--- src/rtl/fft_pkg.sv ---
// rtl/fft_pkg.sv - shared state type, frame type and width helper for the FFT frame sequencer
package fft_pkg;

  localparam int FFT_DATA_WIDTH = 16;
  localparam int FFT_N_POINT    = 16;

  typedef enum logic [1:0] {
    IDLE  = 2'd0,
    RUN   = 2'd1,
    DRAIN = 2'd2
  } core_state_t;

  typedef logic [FFT_N_POINT-1:0][FFT_DATA_WIDTH-1:0] frame_t;

  // Index width for an n-entry buffer; never narrower than one bit.
  function automatic int idx_w(input int n);
    return (n > 1) ? $clog2(n) : 1;
  endfunction

endpackage

--- src/rtl/fft_in_collector.sv ---
// rtl/fft_in_collector.sv - gathers serial samples into one frame and rejects malformed frames
module fft_in_collector
  import fft_pkg::*;
#(
  parameter int DATA_WIDTH = 16,
  parameter int N_POINT    = 16
) (
  input  logic                                 clk,
  input  logic                                 rst_n,
  input  logic                                 i_valid,
  output logic                                 o_ready,
  input  logic [DATA_WIDTH-1:0]                i_data,
  input  logic                                 i_last,
  input  logic                                 i_launch,
  output logic                                 o_full,
  output logic [N_POINT-1:0][DATA_WIDTH-1:0]   o_frame,
  output logic                                 o_frame_err
);

  localparam int                IDX_W    = idx_w(N_POINT);
  localparam logic [IDX_W-1:0]  LAST_IDX = IDX_W'(N_POINT - 1);

  logic [N_POINT-1:0][DATA_WIDTH-1:0] r_in_buf;
  logic [IDX_W-1:0]                   r_wr_idx;
  logic                               r_in_full;
  logic                               r_frame_err;
  logic                               w_hs;
  logic                               w_at_end;

  assign w_hs        = i_valid && !r_in_full;
  assign w_at_end    = (r_wr_idx == LAST_IDX);
  assign o_ready     = !r_in_full;
  assign o_full      = r_in_full;
  assign o_frame     = r_in_buf;
  assign o_frame_err = r_frame_err;

  // Write accepted samples, close a frame only when s_last lands exactly on the final slot.
  always_ff @(posedge clk or negedge rst_n) begin
    if (!rst_n) begin
      r_in_buf    <= '0;
      r_wr_idx    <= '0;
      r_in_full   <= 1'b0;
      r_frame_err <= 1'b0;
    end else begin
      r_frame_err <= 1'b0;
      if (i_launch) begin
        r_in_full <= 1'b0;
      end
      if (w_hs) begin
        r_in_buf[r_wr_idx] <= i_data;
        if (i_last && w_at_end) begin
          r_in_full <= 1'b1;
          r_wr_idx  <= '0;
        end else if (i_last || w_at_end) begin
          // Short or long frame: drop what was gathered and restart at slot 0.
          r_wr_idx    <= '0;
          r_frame_err <= 1'b1;
        end else begin
          r_wr_idx <= r_wr_idx + 1'b1;
        end
      end
    end
  end

endmodule

--- src/rtl/fft_frame_ctrl.sv ---
// rtl/fft_frame_ctrl.sv - frames a sample stream into the FFT core and serializes its result
module fft_frame_ctrl
  import fft_pkg::*;
#(
  parameter int DATA_WIDTH   = 16,
  parameter int N_POINT      = 16,
  parameter int CORE_LATENCY = 4
) (
  input  logic                                 clk,
  input  logic                                 rst_n,
  input  logic                                 s_valid,
  output logic                                 s_ready,
  input  logic [DATA_WIDTH-1:0]                s_data,
  input  logic                                 s_last,
  output logic [N_POINT-1:0][DATA_WIDTH-1:0]   core_x,
  input  logic [N_POINT-1:0][DATA_WIDTH-1:0]   core_y,
  output logic                                 m_valid,
  input  logic                                 m_ready,
  output logic [DATA_WIDTH-1:0]                m_data,
  output logic                                 m_last,
  output logic                                 busy,
  output logic                                 frame_err
);

  localparam int                IDX_W    = idx_w(N_POINT);
  localparam int                CNT_W    = $clog2(CORE_LATENCY + 1);
  localparam logic [IDX_W-1:0]  LAST_IDX = IDX_W'(N_POINT - 1);
  localparam logic [CNT_W-1:0]  CNT_DONE = CNT_W'(CORE_LATENCY);

  core_state_t                        r_state;
  logic [CNT_W-1:0]                   r_cnt;
  logic [N_POINT-1:0][DATA_WIDTH-1:0] r_core_x;
  logic [N_POINT-1:0][DATA_WIDTH-1:0] r_out_buf;
  logic [IDX_W-1:0]                   r_rd_idx;
  logic                               r_m_valid;
  logic [DATA_WIDTH-1:0]              r_m_data;
  logic                               r_m_last;

  logic                               w_in_full;
  logic [N_POINT-1:0][DATA_WIDTH-1:0] w_frame;
  logic                               w_launch;
  logic                               w_m_hs;
  logic [IDX_W-1:0]                   w_rd_next;

  // A frame is only handed over from IDLE, so the core never sees back-to-back launches.
  assign w_launch  = (r_state == IDLE) && w_in_full;
  assign w_m_hs    = r_m_valid && m_ready;
  assign w_rd_next = r_rd_idx + 1'b1;

  fft_in_collector #(
    .DATA_WIDTH (DATA_WIDTH),
    .N_POINT    (N_POINT)
  ) u_in_collector (
    .clk         (clk),
    .rst_n       (rst_n),
    .i_valid     (s_valid),
    .o_ready     (s_ready),
    .i_data      (s_data),
    .i_last      (s_last),
    .i_launch    (w_launch),
    .o_full      (w_in_full),
    .o_frame     (w_frame),
    .o_frame_err (frame_err)
  );

  assign core_x  = r_core_x;
  assign m_valid = r_m_valid;
  assign m_data  = r_m_data;
  assign m_last  = r_m_last;
  assign busy    = (r_state != IDLE) || w_in_full;

  // Core sequencer: launch a full frame, wait out the core latency, then stream the result.
  always_ff @(posedge clk or negedge rst_n) begin
    if (!rst_n) begin
      r_state   <= IDLE;
      r_cnt     <= '0;
      r_core_x  <= '0;
      r_out_buf <= '0;
      r_rd_idx  <= '0;
      r_m_valid <= 1'b0;
      r_m_data  <= '0;
      r_m_last  <= 1'b0;
    end else begin
      case (r_state)
        IDLE: begin
          if (w_in_full) begin
            r_core_x <= w_frame;
            r_cnt    <= '0;
            r_state  <= RUN;
          end
        end
        RUN: begin
          if (r_cnt == CNT_DONE) begin
            r_out_buf <= core_y;
            r_rd_idx  <= '0;
            r_m_valid <= 1'b1;
            r_m_data  <= core_y[0];
            r_m_last  <= 1'b0;
            r_state   <= DRAIN;
          end else begin
            r_cnt <= r_cnt + 1'b1;
          end
        end
        DRAIN: begin
          if (w_m_hs) begin
            if (r_m_last) begin
              r_m_valid <= 1'b0;
              r_m_last  <= 1'b0;
              r_state   <= IDLE;
            end else begin
              r_rd_idx <= w_rd_next;
              r_m_data <= r_out_buf[w_rd_next];
              r_m_last <= (w_rd_next == LAST_IDX);
            end
          end
        end
        default: r_state <= IDLE;
      endcase
    end
  end

endmodule

--- config.mk ---
export PLATFORM = ihp-sg13g2
export DESIGN_NAME = fft_frame_ctrl
export DESIGN_NICKNAME = d
export VERILOG_FILES = /design/src/rtl/fft_pkg.sv /design/src/rtl/fft_in_collector.sv /design/src/rtl/fft_frame_ctrl.sv
export SDC_FILE = /design/constraint.sdc
export NUM_CORES = 1
export LEC_CHECK = 0
export ABC_AREA = 1
export BUFFER_PORTS_ARGS = -buffer_cell sg13g2_buf_2
export CORE_MARGIN = 25
export CORE_UTILIZATION = 45
export CTS_BUF_LIST = sg13g2_buf_8 sg13g2_buf_16
export DETAILED_ROUTE_END_ITERATION = 12
export HOLD_SLACK_MARGIN = 0.08
export PLACE_DENSITY = 0.68
export SLEW_MARGIN = 0
export SYNTH_ARGS = -nofsm -noshare
export SYNTH_HDL_FRONTEND = slang
export SYNTH_SLANG_ARGS = --single-unit
--- constraint.sdc ---
create_clock -name clk -period 1.8 [get_ports clk]
set_clock_uncertainty 0.2 [all_clocks]
set_input_delay 0.36 -clock clk [delete_from_list [all_inputs] [get_ports clk]]
set_output_delay 0.36 -clock clk [all_outputs]
set_load 0.005 [all_outputs]
--- ihp-sg13g2_excerpts/config.mk ---
# From ihp-sg13g2/config.mk (excerpt)
# The design's config.mk overrides what is set with ?=.
export DONT_USE_CELLS += \
sg13g2_lgcp_1 \
sg13g2_sighold \
sg13g2_slgcp_1 \
sg13g2_dfrbp_2
export MIN_ROUTING_LAYER    ?= Metal2
export MAX_ROUTING_LAYER    ?= Metal5
--- ihp-sg13g2_excerpts/tech.lef ---
# From ihp-sg13g2/lef/sg13g2_tech.lef (excerpt)
LAYER Metal1
  TYPE ROUTING ;
  DIRECTION HORIZONTAL ;
  PITCH 0.42 ;
  WIDTH 0.16 ;
END Metal1
LAYER Metal2
  TYPE ROUTING ;
  DIRECTION VERTICAL ;
  PITCH 0.48 ;
  WIDTH 0.20 ;
END Metal2
LAYER Metal3
  TYPE ROUTING ;
  DIRECTION HORIZONTAL ;
  PITCH 0.42 ;
  WIDTH 0.20 ;
END Metal3
LAYER Metal4
  TYPE ROUTING ;
  DIRECTION VERTICAL ;
  PITCH 0.48 ;
  WIDTH 0.20 ;
END Metal4
LAYER Metal5
  TYPE ROUTING ;
  DIRECTION HORIZONTAL ;
  PITCH 0.42 ;
  WIDTH 0.20 ;
END Metal5
# From ihp-sg13g2/lef/sg13g2_stdcell.lef (excerpt)
SITE CoreSite
  CLASS CORE ;
  SIZE 0.48 BY 3.78 ;
END CoreSite
--- ihp-sg13g2_excerpts/setRC.tcl ---
# From ihp-sg13g2/setRC.tcl (excerpt)
# kohm/um and pF/um, for estimates until the routed wires are extracted.
set_layer_rc -layer Metal2 -resistance 2.53519E-03 -capacitance 1.69121E-04
set_layer_rc -layer Metal3 -resistance 1.54329E-03 -capacitance 1.82832E-04
set_layer_rc -layer Metal4 -resistance 6.31424E-04 -capacitance 1.66454E-04
set_layer_rc -layer Metal5 -resistance 6.84051E-04 -capacitance 8.57431E-05
set_wire_rc -signal -resistance 2.07259E-03 -capacitance 1.73072E-04
set_wire_rc -clock -resistance 2.48603E-03 -capacitance 1.44812E-04
--- ihp-sg13g2_excerpts/cells.lib ---
/* Parts of the Liberty data used for synthesis and timing (excerpt, values as in the source). It
   holds, for a selection of cell families, the type with the most total area after synthesis (run
   1). Some cells of the worst setup path after layout (run 1) are included. Some of that path's
   arcs have their delay table, in full. Other cells, attributes and tables are omitted. */
/* ihp-sg13g2/lib/sg13g2_stdcell_typ_1p20V_25C.lib */
library (sg13g2_stdcell_typ_1p20V_25C) {
  delay_model : table_lookup;
  capacitive_load_unit (1,pf);
  leakage_power_unit : "1pW";
  time_unit : "1ns";
  voltage_unit : "1V";
  nom_temperature : 25;
  nom_voltage : 1.2;
  operating_conditions (sg13g2_stdcell_typ_1p20V_25C) {
    process : 1;
    temperature : 25;
    voltage : 1.2;
  }
  lu_table_template (TIMING_DELAY_7x7ds1) {
    variable_1 : input_net_transition;
    variable_2 : total_output_net_capacitance;
  }
  cell (sg13g2_dfrbpq_1) {
    area : 48.9888;
    cell_leakage_power : 510.516;
    pin (Q) {
      direction : "output";
      function : "IQ";
      max_capacitance : 0.3;
    }
    pin (CLK) {
      direction : "input";
      capacitance : 0.00276968;
      rise_capacitance : 0.00296935;
      fall_capacitance : 0.00253673;
    }
    pin (D) {
      direction : "input";
      capacitance : 0.00141962;
      rise_capacitance : 0.00140953;
      fall_capacitance : 0.00142972;
    }
    pin (RESET_B) {
      direction : "input";
      capacitance : 0.00508666;
      rise_capacitance : 0.00509659;
      fall_capacitance : 0.00507838;
    }
    ff (IQ,IQN) {
      clear : "RESET_B'";
      clocked_on : "CLK";
      next_state : "D";
    }
  }
  cell (sg13g2_inv_1) {
    area : 5.4432;
    pin (Y) {
      direction : "output";
      function : "!(A)";
      max_capacitance : 0.3;
      timing () {
        related_pin : "A";
        timing_sense : negative_unate;
        timing_type : combinational;
        cell_rise (TIMING_DELAY_7x7ds1) {
          index_1 ("0.0186, 0.0966, 0.174, 0.3294, 0.6408, 1.263, 2.5074");
          index_2 ("0.001, 0.0234, 0.039, 0.0648, 0.108, 0.18, 0.3");
          values ( \
            "0.0205647, 0.0848969, 0.128137, 0.199515, 0.318905, 0.518173, 0.849492", \
            "0.0398334, 0.127379, 0.172342, 0.243951, 0.363448, 0.563548, 0.894211", \
            "0.0494593, 0.16103, 0.211237, 0.285953, 0.405855, 0.604919, 0.93662", \
            "0.06145, 0.213087, 0.276414, 0.363301, 0.491278, 0.693125, 1.02497", \
            "0.0755205, 0.288689, 0.374069, 0.487653, 0.64212, 0.86334, 1.20383", \
            "0.0904964, 0.386189, 0.508826, 0.663145, 0.869187, 1.1435, 1.52963", \
            "0.103076, 0.507299, 0.680755, 0.904929, 1.19043, 1.56201, 2.05537" \
          );
        }
      }
    }
    pin (A) {
      direction : "input";
      capacitance : 0.00286745;
      rise_capacitance : 0.0029192;
      fall_capacitance : 0.00281571;
    }
  }
  cell (sg13g2_mux2_1) {
    area : 18.144;
    cell_leakage_power : 246.339;
    pin (X) {
      direction : "output";
      function : "(!S*A0)+(S*A1)";
      max_capacitance : 0.3;
    }
    pin (A0) {
      direction : "input";
      capacitance : 0.00278055;
      rise_capacitance : 0.00282301;
      fall_capacitance : 0.00273808;
    }
    pin (A1) {
      direction : "input";
      capacitance : 0.00288461;
      rise_capacitance : 0.0029269;
      fall_capacitance : 0.00284232;
    }
    pin (S) {
      direction : "input";
      capacitance : 0.00505031;
      rise_capacitance : 0.00509659;
      fall_capacitance : 0.00500403;
    }
  }
  cell (sg13g2_nand2_1) {
    area : 7.2576;
    cell_leakage_power : 81.2456;
    pin (Y) {
      direction : "output";
      function : "!(A*B)";
      max_capacitance : 0.3;
    }
    pin (A) {
      direction : "input";
      capacitance : 0.00288593;
      rise_capacitance : 0.00292764;
      fall_capacitance : 0.00284422;
    }
    pin (B) {
      direction : "input";
      capacitance : 0.00297812;
      rise_capacitance : 0.00309603;
      fall_capacitance : 0.0028602;
    }
  }
  cell (sg13g2_nand2_2) {
    area : 10.8864;
    pin (Y) {
      direction : "output";
      function : "!(A*B)";
      max_capacitance : 0.6;
      timing () {
        related_pin : "B";
        timing_sense : negative_unate;
        timing_type : combinational;
        cell_fall (TIMING_DELAY_7x7ds1) {
          index_1 ("0.0186, 0.0966, 0.174, 0.3294, 0.6408, 1.263, 2.5074");
          index_2 ("0.001, 0.0468, 0.078, 0.1296, 0.216, 0.36, 0.6");
          values ( \
            "0.0335398, 0.133185, 0.199677, 0.309473, 0.493418, 0.799786, 1.31017", \
            "0.0573555, 0.170153, 0.237361, 0.347459, 0.53152, 0.838136, 1.34871", \
            "0.0707263, 0.201703, 0.271956, 0.383336, 0.567648, 0.874229, 1.38559", \
            "0.0874377, 0.253501, 0.332187, 0.450887, 0.638709, 0.946017, 1.45676", \
            "0.109149, 0.33448, 0.431088, 0.567201, 0.771483, 1.08904, 1.60204", \
            "0.141235, 0.454795, 0.580609, 0.752435, 0.993675, 1.34648, 1.8855", \
            "0.190172, 0.620193, 0.797667, 1.02807, 1.33693, 1.76615, 2.37824" \
          );
        }
      }
    }
    pin (A) {
      direction : "input";
      capacitance : 0.00559162;
      rise_capacitance : 0.00568422;
      fall_capacitance : 0.00549903;
    }
    pin (B) {
      direction : "input";
      capacitance : 0.00571313;
      rise_capacitance : 0.00595231;
      fall_capacitance : 0.00547395;
    }
  }
  cell (sg13g2_o21ai_1) {
    area : 9.072;
    cell_leakage_power : 126.64;
    pin (Y) {
      direction : "output";
      function : "!((A1+A2)*B1)";
      max_capacitance : 0.3;
    }
    pin (A1) {
      direction : "input";
      capacitance : 0.00337155;
      rise_capacitance : 0.00346418;
      fall_capacitance : 0.00327892;
    }
    pin (A2) {
      direction : "input";
      capacitance : 0.0033406;
      rise_capacitance : 0.00352754;
      fall_capacitance : 0.00315366;
    }
    pin (B1) {
      direction : "input";
      capacitance : 0.00320963;
      rise_capacitance : 0.00329962;
      fall_capacitance : 0.00311964;
    }
  }
}
Word level (Yosys, flattened, before mapping)
Cells that the tools add are included.
- input port bits: 277
- register bits after elaboration: 801
- reduce and logical (&&, ||, !) cells: 19
- $lt $le $gt $ge: 3
- add/subtract/negate cells: 3
- equality and inequality tests: 11
- muxes and demuxes: 37
- operators with widths (operator ; number):
    $bwmux W256 ; 1
    $mux W16 ; 5
    $bmux W16 S4 ; 1
    $demux W16 S4 ; 1
    $pmux W16 S2 ; 1
    $mux W4 ; 5
    $mux W1 ; 12
    $reduce_and A4 Y1 ; 3
    $lt A4 B5 Y1 const B ; 2
    $ne A2 B2 Y1 const B ; 5
    $add A4 B1 Y4 const B ; 2
    $eq A4 B4 Y1 const B ; 2
    $mux W2 ; 4
    $pmux W4 S2 ; 1
    $mux W3 ; 2
    $pmux W2 S3 ; 1
    $pmux W3 S2 ; 1
    $reduce_and A3 Y1 ; 2
    $reduce_bool A2 Y1 ; 3
    $logic_and A1 B1 Y1 ; 5
    $ge A4 B1 Y1 const B ; 1
    $pmux W1 S2 ; 2
    $reduce_and A2 Y1 ; 2
    $add A3 B1 Y3 const B ; 1
    other kinds (7) ; 8

Depth between registers and ports, before layout
Gate-level depths: netlist (run 1).
- word-level depth: 6
- mapped depth: 13
- mapped depth without buffers: 10

Hierarchy
From an unflattened synthesis (run 1), not the netlist that was laid out.
- cells, all modules: 3004
- area, all modules: 62705.2 um^2
- modules (own cells, without submodules) (module ; area each (um^2) ; cells each ; times used):
    fft_frame_ctrl ; 41894.1 ; 1805 ; 1
    fft_in_collector ; 20811.2 ; 1199 ; 1

Worst setup path after synthesis (run 1)
Ideal clock, no wire load.
- path kind: flip-flop to flip-flop
- start point: register r_rd_idx[1]
- end point: register r_m_data[10] (netlist: m_data[10])
- stages on the path, launching flop included: 12
- period minus slack after synthesis: 1.310 ns
- required time: 1.484 ns
- path buffers: 5
- setup slack: 0.490 ns
- setup time: 0.116 ns
- arrival time: 0.994 ns
- cell sequence: dfrbpq_1 buf_8 nand3_1 buf_2 buf_8 xnor2_1 buf_4 buf_4 nand3_1 nand3_1 nand2_1 nand2_1
- cells in the longest elaborated chain, start to end: 6
- RTL lines (element ; line ; source):
    start, declared ; fft_frame_ctrl.sv:34 ; logic [IDX_W-1:0] r_rd_idx;
    start signal, assigned ; fft_frame_ctrl.sv:111 ; r_rd_idx <= w_rd_next;
    $add A4 B1 Y4 ; fft_frame_ctrl.sv:48 ; assign w_rd_next = r_rd_idx + 1'b1;
    $bmux W16 S4 ; fft_frame_ctrl.sv:112 ; r_m_data <= r_out_buf[w_rd_next];
    $mux W16 (not written as such) ; fft_frame_ctrl.sv:112 ;
    $mux W16 ; fft_frame_ctrl.sv:106 ; if (r_m_last) begin
    $mux W16 ; fft_frame_ctrl.sv:105 ; if (w_m_hs) begin
    $pmux W16 S2 ; fft_frame_ctrl.sv:84 ; case (r_state)
    end signal, assigned ; fft_frame_ctrl.sv:97 ; r_m_data <= core_y[0];
    end signal, assigned ; fft_frame_ctrl.sv:112 ;
    end, declared ; fft_frame_ctrl.sv:36 ; logic [DATA_WIDTH-1:0] r_m_data;
No other way between the ends. The select of a mux whose other input is x is not followed.
A chain may end at the register's enable or synchronous reset.

Worst setup path in the final report (run 1)
- start point: input s_valid
- end point: register u_in_collector.r_in_buf, in the netlist u_in_collector.o_frame[69]
- cells in the longest elaborated chain, start to end: 1
- RTL lines (element ; line ; source):
    start, declared ; fft_frame_ctrl.sv:11 ; input logic s_valid,
    $logic_and A1 B1 Y1 ; fft_in_collector.sv:30 ; assign w_hs = i_valid && !r_in_full;
    end signal, assigned by index ; fft_in_collector.sv:50 ; r_in_buf[r_wr_idx] <= i_data;
    end, declared ; fft_in_collector.sv:23 ; logic [N_POINT-1:0][DATA_WIDTH-1:0] r_in_buf;
No other way between the ends.

Cells and area after synthesis (run 1), for the excerpt's cell types
- instances and area (cell ; number ; total area (um^2)):
    dfrbpq_1 ; 801 ; 39240.0
    mux2_1 ; 456 ; 8273.7
    nand2_1 ; 566 ; 4107.8
    o21ai_1 ; 264 ; 2395.0
    inv_1 ; 89 ; 484.4
    nand2_2 ; 10 ; 108.9
    other types (20) ; 652 ; 6460.1
    all cells ; 2838 ; 61069.9

Worst setup path after layout (run 1), arc by arc
With extracted wires. A load is pins plus wire; the timer also models wire resistance, so a delay can differ from the table's value at that load.
- path kind: input port to flip-flop
- input arrival: 0.3600 ns
- arc by arc (cell ; pins ; edges ; wire delay to the input (ns) ; input transition (ns) ; fanout ; load (pF) ; cell delay (ns)):
    dlygate4sd3_1 ; A to X ; rise to rise ; 0.0000 ; 0.0001 ; 1 ; 0.0042 ; 0.3466
    buf_2 ; A to X ; rise to rise ; 0.0000 ; 0.0388 ; 1 ; 0.0238 ; 0.1005
    nand2_2 ; B to Y ; rise to fall ; 0.0008 ; 0.0585 ; 4 ; 0.0206 ; 0.0910
    inv_1 ; A to Y ; fall to rise ; 0.0002 ; 0.0746 ; 3 ; 0.0161 ; 0.0889
    nand2_2 ; A to Y ; rise to fall ; 0.0002 ; 0.0810 ; 3 ; 0.0162 ; 0.0833
    nor2_2 ; B to Y ; fall to rise ; 0.0001 ; 0.0671 ; 4 ; 0.0195 ; 0.1070
    nand2_1 ; A to Y ; rise to fall ; 0.0002 ; 0.1010 ; 2 ; 0.0234 ; 0.1672
    buf_2 ; A to X ; fall to fall ; 0.0006 ; 0.1458 ; 8 ; 0.0356 ; 0.1602
    buf_1 ; A to X ; fall to fall ; 0.0010 ; 0.0692 ; 7 ; 0.0287 ; 0.1416
    o21ai_1 ; A2 to Y ; fall to rise ; 0.0006 ; 0.0950 ; 1 ; 0.0023 ; 0.0969
- arrival time: 1.7470 ns
- required time: 1.8191 ns
- setup slack: 0.0720 ns

==> results of run 1 <==
-- cells in the mapped netlist (2+ instances only) --
cell,instances,area [µm²]
nand4_1,2,21.8
nor2_2,13,142
inv_1,89,484
nor3_2,2,32.7
buf_8,25,590
inv_4,2,21.8
nor2_1,138,1000
nand2_2,10,109
o21ai_1,264,2400
dfrbpq_1,801,39200
buf_1,34,247
inv_2,7,50.8
nor2b_1,21,191
buf_4,67,973
buf_2,77,699
mux2_1,456,8270
a21oi_1,104,943
a22oi_1,25,271
nand3_1,127,1150
nor3_1,3,27.2
nand2_1,566,4110
-- worst register-to-register path, stage delays in order (launching register included) --
cell and delay (ns):
dfrbpq_2 0.23, buf_1 0.18, buf_1 0.17, buf_1 0.14, nand3_1 0.06, nand2_1 0.07
nor2_1 0.22, nand2_1 0.10, nand3_1 0.05, nand3_1 0.09, nand2_1 0.05, nand2_1 0.04
-- final cells by class --
class | instances | area, µm²
clock buffers | 130 | 5900
clock inverters | 1 | 5.44
fillers | 6473 | 56300
inverters | 98 | 557
multi-input cells | 1735 | 18700
flip-flops and latches | 801 | 39200
repair buffers | 1313 | 14100
-- cell families after synthesis --
family                 count (synthesis)  synth area share [%]
AO/OA/AOI/OAI                        394                  5.93
XOR/XNOR                               1                0.0238
buffers and inverters                302                  5.09
flip-flops                           801                  64.3
multiplexers                         456                  13.5
AND/OR/NAND/NOR                      884                  11.2
-- sequential cells by signal, indices dropped and copies added (netlist names), 2 cells and up --
| register | count |
|---|---|
| core_x | 256 |
| r_out_buf | 256 |
| u_in_collector.o_frame | 256 |
| m_data | 16 |
| r_rd_idx | 4 |
| u_in_collector.r_wr_idx | 4 |
| r_cnt | 3 |
| r_state | 2 |
-- power by group through the flow --
stage	clock [mW]	sequential (mW)	combinational (mW)
final	15.8	28.4	7.93
after global routing	16.4	28.6	8.65
after CTS	15.8	28.4	7.78
after detailed placement	0	28.6	7.39
after global placement	0	28.6	7.27
after floorplan	0	27.9	4.74
-- timing repair --
| item | CTS | global route |
|---|---|---|
| hold buffers | 265 | 0 |
| hold endpoints to repair | 272 | 0 |
| setup buffers | 0 | 2 |
| pin swaps | 0 | 1 |
| cloned | 0 | 0 |
| setup endpoints to repair | 57 | 49 |
| resized for setup | 1 | 8 |
-- worst paths after layout --
kind,start,endpoint,slack (ns),cells after the start
max in group asynchronous,rst_n,r_out_buf[36]$_DFFE_PN0P_,0.68,4
worst min register to register,u_in_collector.o_frame[105]$_DFFE_PN0P_,u_in_collector.o_frame[105]$_DFFE_PN0P_,0.09,2
worst min-delay path,u_in_collector.o_frame[105]$_DFFE_PN0P_,u_in_collector.o_frame[105]$_DFFE_PN0P_,0.09,2
min in group asynchronous,rst_n,r_out_buf[154]$_DFFE_PN0P_,0.13,2
worst max-delay path,s_valid,u_in_collector.o_frame[69]$_DFFE_PN0P_,0.07,10
worst max register to register,r_rd_idx[1]$_DFFE_PN0P_,m_data[15]$_DFFE_PN0P_,0.09,11
-- stage by stage --
step | std cells | instance area (µm²)
final | 4078 | 78500
after global routing | 4078 | 78500
after CTS | 4076 | 78400
after detailed placement | 3680 | 68200
after global placement | 3678 | 68200
after floorplan | 2838 | 61100
-- cells in the final DEF (no fill, tap or decap) --
master	count
dfrbpq_1	799
buf_2	649
nand2_1	566
mux2_1	456
buf_1	330
dlygate4sd3_1	265
o21ai_1	264
nor2_1	137
buf_16	131
nand3_1	127
a21oi_1	104
inv_1	90
buf_8	45
a22oi_1	25
buf_4	23
nor2b_1	21
nor2_2	14
nand2_2	10
inv_2	7
nor3_1	3
inv_4	2
nor3_2	2
nand4_1	2
dfrbpq_2	2
nor2b_2	1
a21o_1	1
xnor2_1	1
nand3b_1	1
-- layer usage --
metal | global-route usage, % | routed length, µm | up-vias
Metal4 | 0.685 | 7290 | 20
Metal1 | - | - | 12700
Metal2 | 27.1 | 79200 | 12300
Metal5 | 0 | 159 | -
Metal3 | 18.6 | 71800 | 790
==> impl_metrics.tcl, run 1 <==
set metrics [dict create \
    status "complete, but fails checks" \
    violations "max-fanout violations" \
    wl_mm 158 \
    fin_crit_ns 1.73 \
    crit_type "in2reg" \
    gp_congestion 0.622 \
    start_util_pct 45.3 \
    internal_power_mw 41.1 \
    post-route-period-util_pct 96.0 \
    crit_chain "dlygate4sd3_1, buf_2, nand2_2, inv_1, nand2_2, nor2_2, nand2_1, buf_2, buf_1, o21ai_1" \
    cts.sinks 801 \
    clk_path_buf_depth 3 \
    leakagePower_nw 4240 \
    wl_per_cell_um 38.9 \
    ys_warn_count 1 \
    finalPower_mw 52.1 \
    final_nets 4344 \
    p_sw_share_pct 21.2 \
    cts_tree "done" \
    required_ns 1.82 \
    cts_buffers 118 \
    antennaDiodeCount 0 \
    p_sw_mw 11.0 \
    clkPwrFrac_pct 30.3 \
    post-dp-hpwl_mm 121 \
    hold_slack_ns 0.0860 \
    netlist_area_um2 61100 \
    path_max_fanout 8 \
    p_per_area_nw_per_um2 664 \
    cts_root_buf "buf_16" \
    syn2layout_area_growth_pct 28.5 \
    pwr-share-comb_pct 15.2 \
    drc 0 \
    grt_pass1_wl_mm 224 \
    worstHoldPathType "reg2reg" \
    cp_top_family "buffers and inverters" \
    vias_per_cell 6.32 \
    initialDrtViolationCount 1741 \
    layout-drive-gt1-share_pct 21.7 \
    setup_ws_ns 0.0720 \
    num_io_pins 554 \
    tightest_slew_ns 0.360 \
    relSlewSlack_pct 85.6 \
    port_buffers 553 \
    cp.arrival_ns 1.75 \
    final_max_slew_viol_count 0 \
    rows 97 \
    dominantRegCellSynth "dfrbpq_1" \
    grt_pass1_vias 26200 \
    clock_latency_ns 0.36 \
    drv_cap 0 \
    synth.yosys.seq_area_share_pct 64.3 \
    final_core_util_pct 58.2 \
    ys_ff_latch 801 \
    crit_slowest_cell "dlygate4sd3_1" \
    crit_path_end_kind "flip-flop" \
    fin_tns_setup_ns 0 \
    cts.clk_slew.worst_paths_ns 0.02 \
    synth_cell_types 26 \
    grt_usage_pct 11.4 \
    max_stage_delay_ns 0.35 \
    syn_nets 3115 \
    timing.critical_path.buf_inv 5 \
    ant_nets 0 \
    dr_total_vias 25800 \
    drv_fanout 1 \
    syn_area_per_cell_um2 21.5 \
    rsz0062_at_grt "no" \
    die_h_um 418 \
    seqPwrFrac_pct 54.5 \
    dieArea_um2 175000 \
    die_x_um 418 \
    peakVddDrop_v 0.0281 \
    grt_max_degree 17 \
    setup_viol 0 \
    dr.pass1.iters 5 \
    fmax_ghz 0.579 \
    grt-ovfl-total 0 \
    hold_violations 0 \
    taps 0 \
    antenna_found_initial 4 \
    core_area_um2 135000 \
    htreeDepth 4 \
    post-place-ws_ns -0.0662 \
    cp-start-kind "input port" \
    netlist_instances 2838 \
]
Power figures use the tool's default switching activity.
==> run 2, diff against run 1 <==
--- a/config.mk
+++ b/config.mk
@@ -5,7 +5,7 @@
 export SDC_FILE = /design/constraint.sdc
 export NUM_CORES = 1
 export LEC_CHECK = 0
-export ABC_AREA = 1
+export ABC_AREA = 0
 export BUFFER_PORTS_ARGS = -buffer_cell sg13g2_buf_2
 export CORE_MARGIN = 25
 export CORE_UTILIZATION = 45
==> impl_metrics.tcl, run 2 <==
set metrics [dict create \
    status "complete, but fails checks" \
    violations "max-fanout violations" \
    synth_common_cells "mux2_1, dfrbpq_1, buf_4, o21ai_1, a22oi_1" \
    worstHoldPathType "reg2reg" \
    clk_path_buf_depth 3 \
    initialDrtViolationCount 1493 \
    antenna_found_initial 1 \
    start_util_pct 45.4 \
    taps 0 \
    peakVddDrop_v 0.0218 \
    post-dp-hpwl_mm 114 \
    reg2reg_setup_slack_ns 0.11 \
    relSlewSlack_pct 85.2 \
    syn2layout_area_growth_pct 27.0 \
    syn_nets 2540 \
    num_io_pins 554 \
    cp.arrival_ns 1.71 \
    finalPower_mw 40.9 \
    timing.critical_path.buf_inv 1 \
    gp_congestion 0.620 \
    cp_top_family "compound AO/OA/AOI/OAI gates" \
    p_per_area_nw_per_um2 525 \
    grt_pass1_vias 24400 \
    drv_fanout 1 \
    wl_mm 152 \
    tightest_slew_ns 0.370 \
    cp-start-kind "flip-flop" \
    yosysMostFrequentCell "mux2_1" \
    final_common_cell "mux2_1" \
    crit_slowest_cell "dfrbpq_1" \
    htreeDepth 4 \
    fin_tns_setup_ns 0 \
    dr.pass1.iters 5 \
    grt_pass1_wl_mm 215 \
    grt-ovfl-total 0 \
    synth_cell_types 32 \
    n_fill_cell 6260 \
    dominantRegCellSynth "dfrbpq_1" \
    setup_viol 0 \
    synth_xor_area_share_pct 0.0946 \
    ys_ff_latch 801 \
    die_h_um 419 \
    hold_violations 0 \
    cp_common_cell "o21ai_1" \
    dr_total_vias 22800 \
    post-route-period-util_pct 93.7 \
    synthTopCellsByArea "dfrbpq_1, mux2_1, buf_8" \
    cts_root_buf "buf_16" \
    cts.clk_slew.worst_paths_ns 0.03 \
    grt_max_degree 17 \
    die_x_um 419 \
    cts_tree "done" \
    crit_chain "nand2b_2, buf_1, a221oi_1, o21ai_1, o21ai_1, nand3_1" \
    synth_compound_area_share_pct 4.20 \
    grt_usage_pct 10.9 \
    cts_setup_buffers 0 \
    layout-drive-gt1-share_pct 24.7 \
    path_max_fanout 8 \
    synth_comb_area_leader "multiplexers" \
    stdcell_count 3463 \
    ant_nets 0 \
    final_cell_mix "mux2_1, dfrbpq_1, buf_2" \
    final_nets 3729 \
    rsz0062_at_grt "no" \
    required_ns 1.82 \
    port_buffers 553 \
    netlist_instances 2263 \
    netlist.area_leader.share_pct 63.9 \
    cts.sinks 801 \
    drc 0 \
    netlist_area_um2 61400 \
    hold_slack_ns 0.0832 \
    crit_type "reg2reg" \
    clock_latency_ns 0.35 \
    cts_buffers 118 \
    vias_per_cell 6.60 \
    syn_area_per_cell_um2 27.1 \
    final_max_slew_viol_count 0 \
    antennaDiodeCount 0 \
    fin_crit_ns 1.69 \
    max_stage_delay_ns 0.24 \
    drv_cap 0 \
    rows 97 \
    dieArea_um2 176000 \
    yosys.area.top_type "dfrbpq_1" \
    core_area_um2 135000 \
    synth_mux_area_share_pct 24.3 \
    leakagePower_nw 4310 \
    fmax_ghz 0.593 \
    ys_warn_count 1 \
    wl_per_cell_um 43.8 \
    synthSimpleGateAreaFrac_pct 2.39 \
    synth.yosys.seq_area_share_pct 63.9 \
    crit_path_end_kind "flip-flop" \
    placed_cells 3051 \
]
-- run 2: cell count changes in the layout (fill, tap and decap cells not counted), sizes merged, moves of 11 or more --
cell         before   now
a21o              1    16
mux2            456   815
and2              0    13
buf            1178  1122
nand2           576    48
a221oi            0    53
nand3           127    16
inv              99    36
dlygate4sd3     265   281
a22oi            25    71
nand2b            0    11
o21ai           264    75
a21oi           104    17
nor2            151    43
-- run 2: cell families after synthesis --
family / count (synthesis)
muxes: 818
DFF: 801
buffers and inverters: 239
AOI/OAI and AO/OA: 232
and+or+nand+nor: 169
xor gates and xnor gates: 4
-- run 2: area by class of cell --
type | instances | area, µm² | area share, %
flip-flops and latches | 801 | 39200 | 50.3
clock inverters | 1 | 5.44 | 0.00698
clock buffers | 130 | 5900 | 7.57
repair buffers | 1273 | 13600 | 17.4
multi-input cells | 1223 | 19000 | 24.4
inverters | 35 | 191 | 0.244
-- run 2: final timing paths --
kind                                           startpoint                   endpoint  depth (start not counted)
worst max register to register     r_state[0]$_DFFE_PN0P_      m_data[8]$_DFFE_PN0P_                          6
max in group asynchronous                           rst_n     core_x[17]$_DFFE_PN0P_                          6
worst min register to register  r_out_buf[12]$_DFFE_PN0P_  r_out_buf[12]$_DFFE_PN0P_                          2
min in group asynchronous                           rst_n  r_out_buf[66]$_DFFE_PN0P_                          2
worst max-delay path               r_state[0]$_DFFE_PN0P_      m_data[8]$_DFFE_PN0P_                          6
worst min-delay path            r_out_buf[12]$_DFFE_PN0P_  r_out_buf[12]$_DFFE_PN0P_                          2
-- run 2: routing by layer --
layer / track usage [%] / vias to the layer above / part of all wire, % / wire [µm]
Metal1: - / 11100 / - / -
Metal2: 26.3 / 11100 / 52 / 79000
Metal5: 0 / - / 0.089 / 135
Metal3: 17.6 / 573 / 45 / 68200
Metal4: 0.366 / 16 / 2.9 / 4380
-- run 2: where the power goes --
group | switching [mW] | total [mW] | internal (mW)
clock network | 5.28 | 15.8 | 10.5
registers | 0.00205 | 24.0 | 24.0
logic | 0.564 | 1.14 | 0.572
-- run 2: worst register-to-register path, delay by kind of cell (launching register included) --
family                 cells  stage delay, ns
and+or+nand+nor            2            0.32
DFF                        1            0.24
AOI/OAI and AO/OA          3            0.59
buffers and inverters      1            0.22
-- run 2: repair_timing --
action / in CTS / in global routing
hold endpoints to repair: 314 / 5
endpoints found under the setup margin: 0 / 4
hold buffers: 276 / 5
resized for setup: 0 / 5
-- run 2: per-stage QoR --
step / util, % / area, µm² / setup slack (ns)
6_report: 57.7 / 77900 / 0.114
5_1_grt: 57.7 / 77900 / 0.000149
4_1_cts: 57.6 / 77800 / 0.0452
3_5_place_dp: 49.9 / 67400 / 0.0526
3_3_place_gp: 49.9 / 67400 / 0.0555
2_1_floorplan: - / 61400 / 0.357
==> run 3, diff against run 2 <==
--- a/config.mk
+++ b/config.mk
@@ -6,7 +6,8 @@
 export NUM_CORES = 1
 export LEC_CHECK = 0
 export ABC_AREA = 0
-export BUFFER_PORTS_ARGS = -buffer_cell sg13g2_buf_2
+export BUFFER_PORTS_ARGS = -buffer_cell sg13g2_buf_1
+export CAP_MARGIN = 10
 export CORE_MARGIN = 25
 export CORE_UTILIZATION = 45
 export CTS_BUF_LIST = sg13g2_buf_8 sg13g2_buf_16
==> impl_metrics.tcl, run 3 (same netlist as run 2, synthesis figures left out) <==
set metrics [dict create \
    taps 0 \
    fmax_ghz 0.581 \
    vias_per_cell 6.58 \
    internal_power_mw 35.0 \
    clkPwrFrac_pct 38.6 \
    reg2reg_depth 8 \
    core_area_um2 135000 \
    final_common_cell "buf_1" \
    clk_path_buf_depth 3 \
    cts_root_buf "buf_16" \
    dr.pass1.iters 5 \
    required_ns 1.81 \
    reg2reg_setup_slack_ns 0.08 \
    wl_mm 150 \
    tightest_slew_ns 0.410 \
    post-place-ws_ns -0.0912 \
    htreeDepth 4 \
    drv_fanout 1 \
    final_cell_mix "buf_1, mux2_1, dfrbpq_1" \
    start_util_pct 45.4 \
    r2r-start "r_rd_idx[1]$_DFFE_PN0P_" \
    setup_viol 0 \
    cp.arrival_ns 1.73 \
    final_core_util_pct 56.9 \
    syn2layout_area_growth_pct 25.4 \
    dieArea_um2 176000 \
    layout-drive-gt1-share_pct 9.31 \
    seqPwrFrac_pct 58.8 \
    gp_congestion 0.621 \
    leakagePower_nw 4340 \
    hold_violations 0 \
    violations "max-fanout violations" \
    cts_tree "done" \
    grt-ovfl-total 0 \
    grt_usage_pct 10.8 \
    dr_total_vias 22700 \
    peakVddDrop_v 0.0129 \
    drv_cap 0 \
    post-dp-hpwl_mm 114 \
    cts.clk_slew.worst_paths_ns 0.03 \
    grt_pass1_vias 24300 \
    cp-endpoint "m_data[6]$_DFFE_PN0P_" \
    rows 97 \
    placed_cells 3055 \
    wl_per_cell_um 43.5 \
    p_per_area_nw_per_um2 531 \
    die_h_um 419 \
    crit_path_start "r_rd_idx[1]$_DFFE_PN0P_" \
    post-route-period-util_pct 95.6 \
    hold_slack_ns 0.0842 \
    relSlewSlack_pct 83.6 \
    final_max_slew_viol_count 0 \
    cts.sinks 801 \
    path_max_fanout 8 \
    finalPower_mw 40.9 \
    initialDrtViolationCount 1444 \
    register_area_um2 39200 \
    route.layer.metal2.wl_mm 77.9 \
    drc 0 \
    final_area_um2 77000 \
    status "complete, but fails checks" \
    highest_layer "Metal5" \
    n_fill_cell 6309 \
    ant_nets 0 \
    p_sw_share_pct 14.3 \
    dpl_cell_area_um2 66800 \
    final_nets 3715 \
    r2r-end "m_data[6]$_DFFE_PN0P_" \
    fin_crit_ns 1.72 \
    crit_type "reg2reg" \
    clock_latency_ns 0.35 \
    stdcell_count 3449 \
    crit_path_end_kind "flip-flop" \
    p_sw_mw 5.84 \
    antennaDiodeCount 0 \
    wl_metal3_mm 67.2 \
    route.metal4.wl_mm 4.51 \
    antenna_found_initial 0 \
    setup_ws_ns 0.0786 \
    cts_buffers 118 \
    pwr-share-comb_pct 2.6 \
    holdPathStages 2 \
    port_buffers 553 \
    multi_input_area_um2 19000 \
    num_io_pins 554 \
    rsz0062_at_grt "no" \
    fin_tns_setup_ns 0 \
    grt_max_degree 17 \
    cp-start-kind "flip-flop" \
    worstHoldPathType "reg2reg" \
    die_x_um 419 \
    grt_pass1_wl_mm 213 \
]
[run 3: critical path, stage by stage, from the launching register on]
cell and delay (ns):
dfrbpq_1 0.22, buf_8 0.11, buf_4 0.11, buf_2 0.15, mux2_1 0.20, mux4_1 0.22
a21o_1 0.17, a22oi_1 0.11, o21ai_1 0.08
[run 3: worst min path at each step]
stage	startpoint	to	slack [ns]
after global routing	r_out_buf[6]$_DFFE_PN0P_	r_out_buf[6]$_DFFE_PN0P_	0.1
final	r_out_buf[5]$_DFFE_PN0P_	r_out_buf[5]$_DFFE_PN0P_	0.08
after global placement	r_out_buf[6]$_DFFE_PN0P_	r_out_buf[6]$_DFFE_PN0P_	0.08
after CTS	u_in_collector.o_frame[27]$_DFFE_PN0P_	core_x[27]$_DFFE_PN0P_	0.08
after detailed placement	r_out_buf[10]$_DFFE_PN0P_	r_out_buf[10]$_DFFE_PN0P_	0.08
after floorplan	r_out_buf[4]$_DFFE_PN0P_	r_out_buf[4]$_DFFE_PN0P_	0.06
[run 3: final cells by class]
type | count | share of cell area [%]
clock buffers | 130 | 7.66
clock inverters | 1 | 0.00707
inverters | 35 | 0.248
multi-input cells | 1223 | 24.7
flip-flops and latches | 801 | 51.0
repair buffers | 1259 | 16.4
[run 3: layer usage]
metal   track usage [%]  up-vias
Metal2             26.0    11000
Metal1                -    11100
Metal4            0.442       13
Metal5           0.0940        -
Metal3             17.3      569
[run 3: what timing repair did]
action                                 4_1_cts  5_1_grt
gates resized for setup                      0        0
setup endpoints to repair                    0       24
setup buffers                                0        1
endpoints found under the hold margin      277        0
hold buffers                               262        0
[run 3: power groups by stage]
stage          clock network, mW  registers (mW)  logic (mW)
2_1_floorplan                  0            24.2      0.0574
3_3_place_gp                   0            24.2       0.671
3_5_place_dp                   0            24.2       0.687
4_1_cts                     15.8            24.0        1.04
5_1_grt                     16.4            24.0        1.14
6_report                    15.8            24.0        1.07
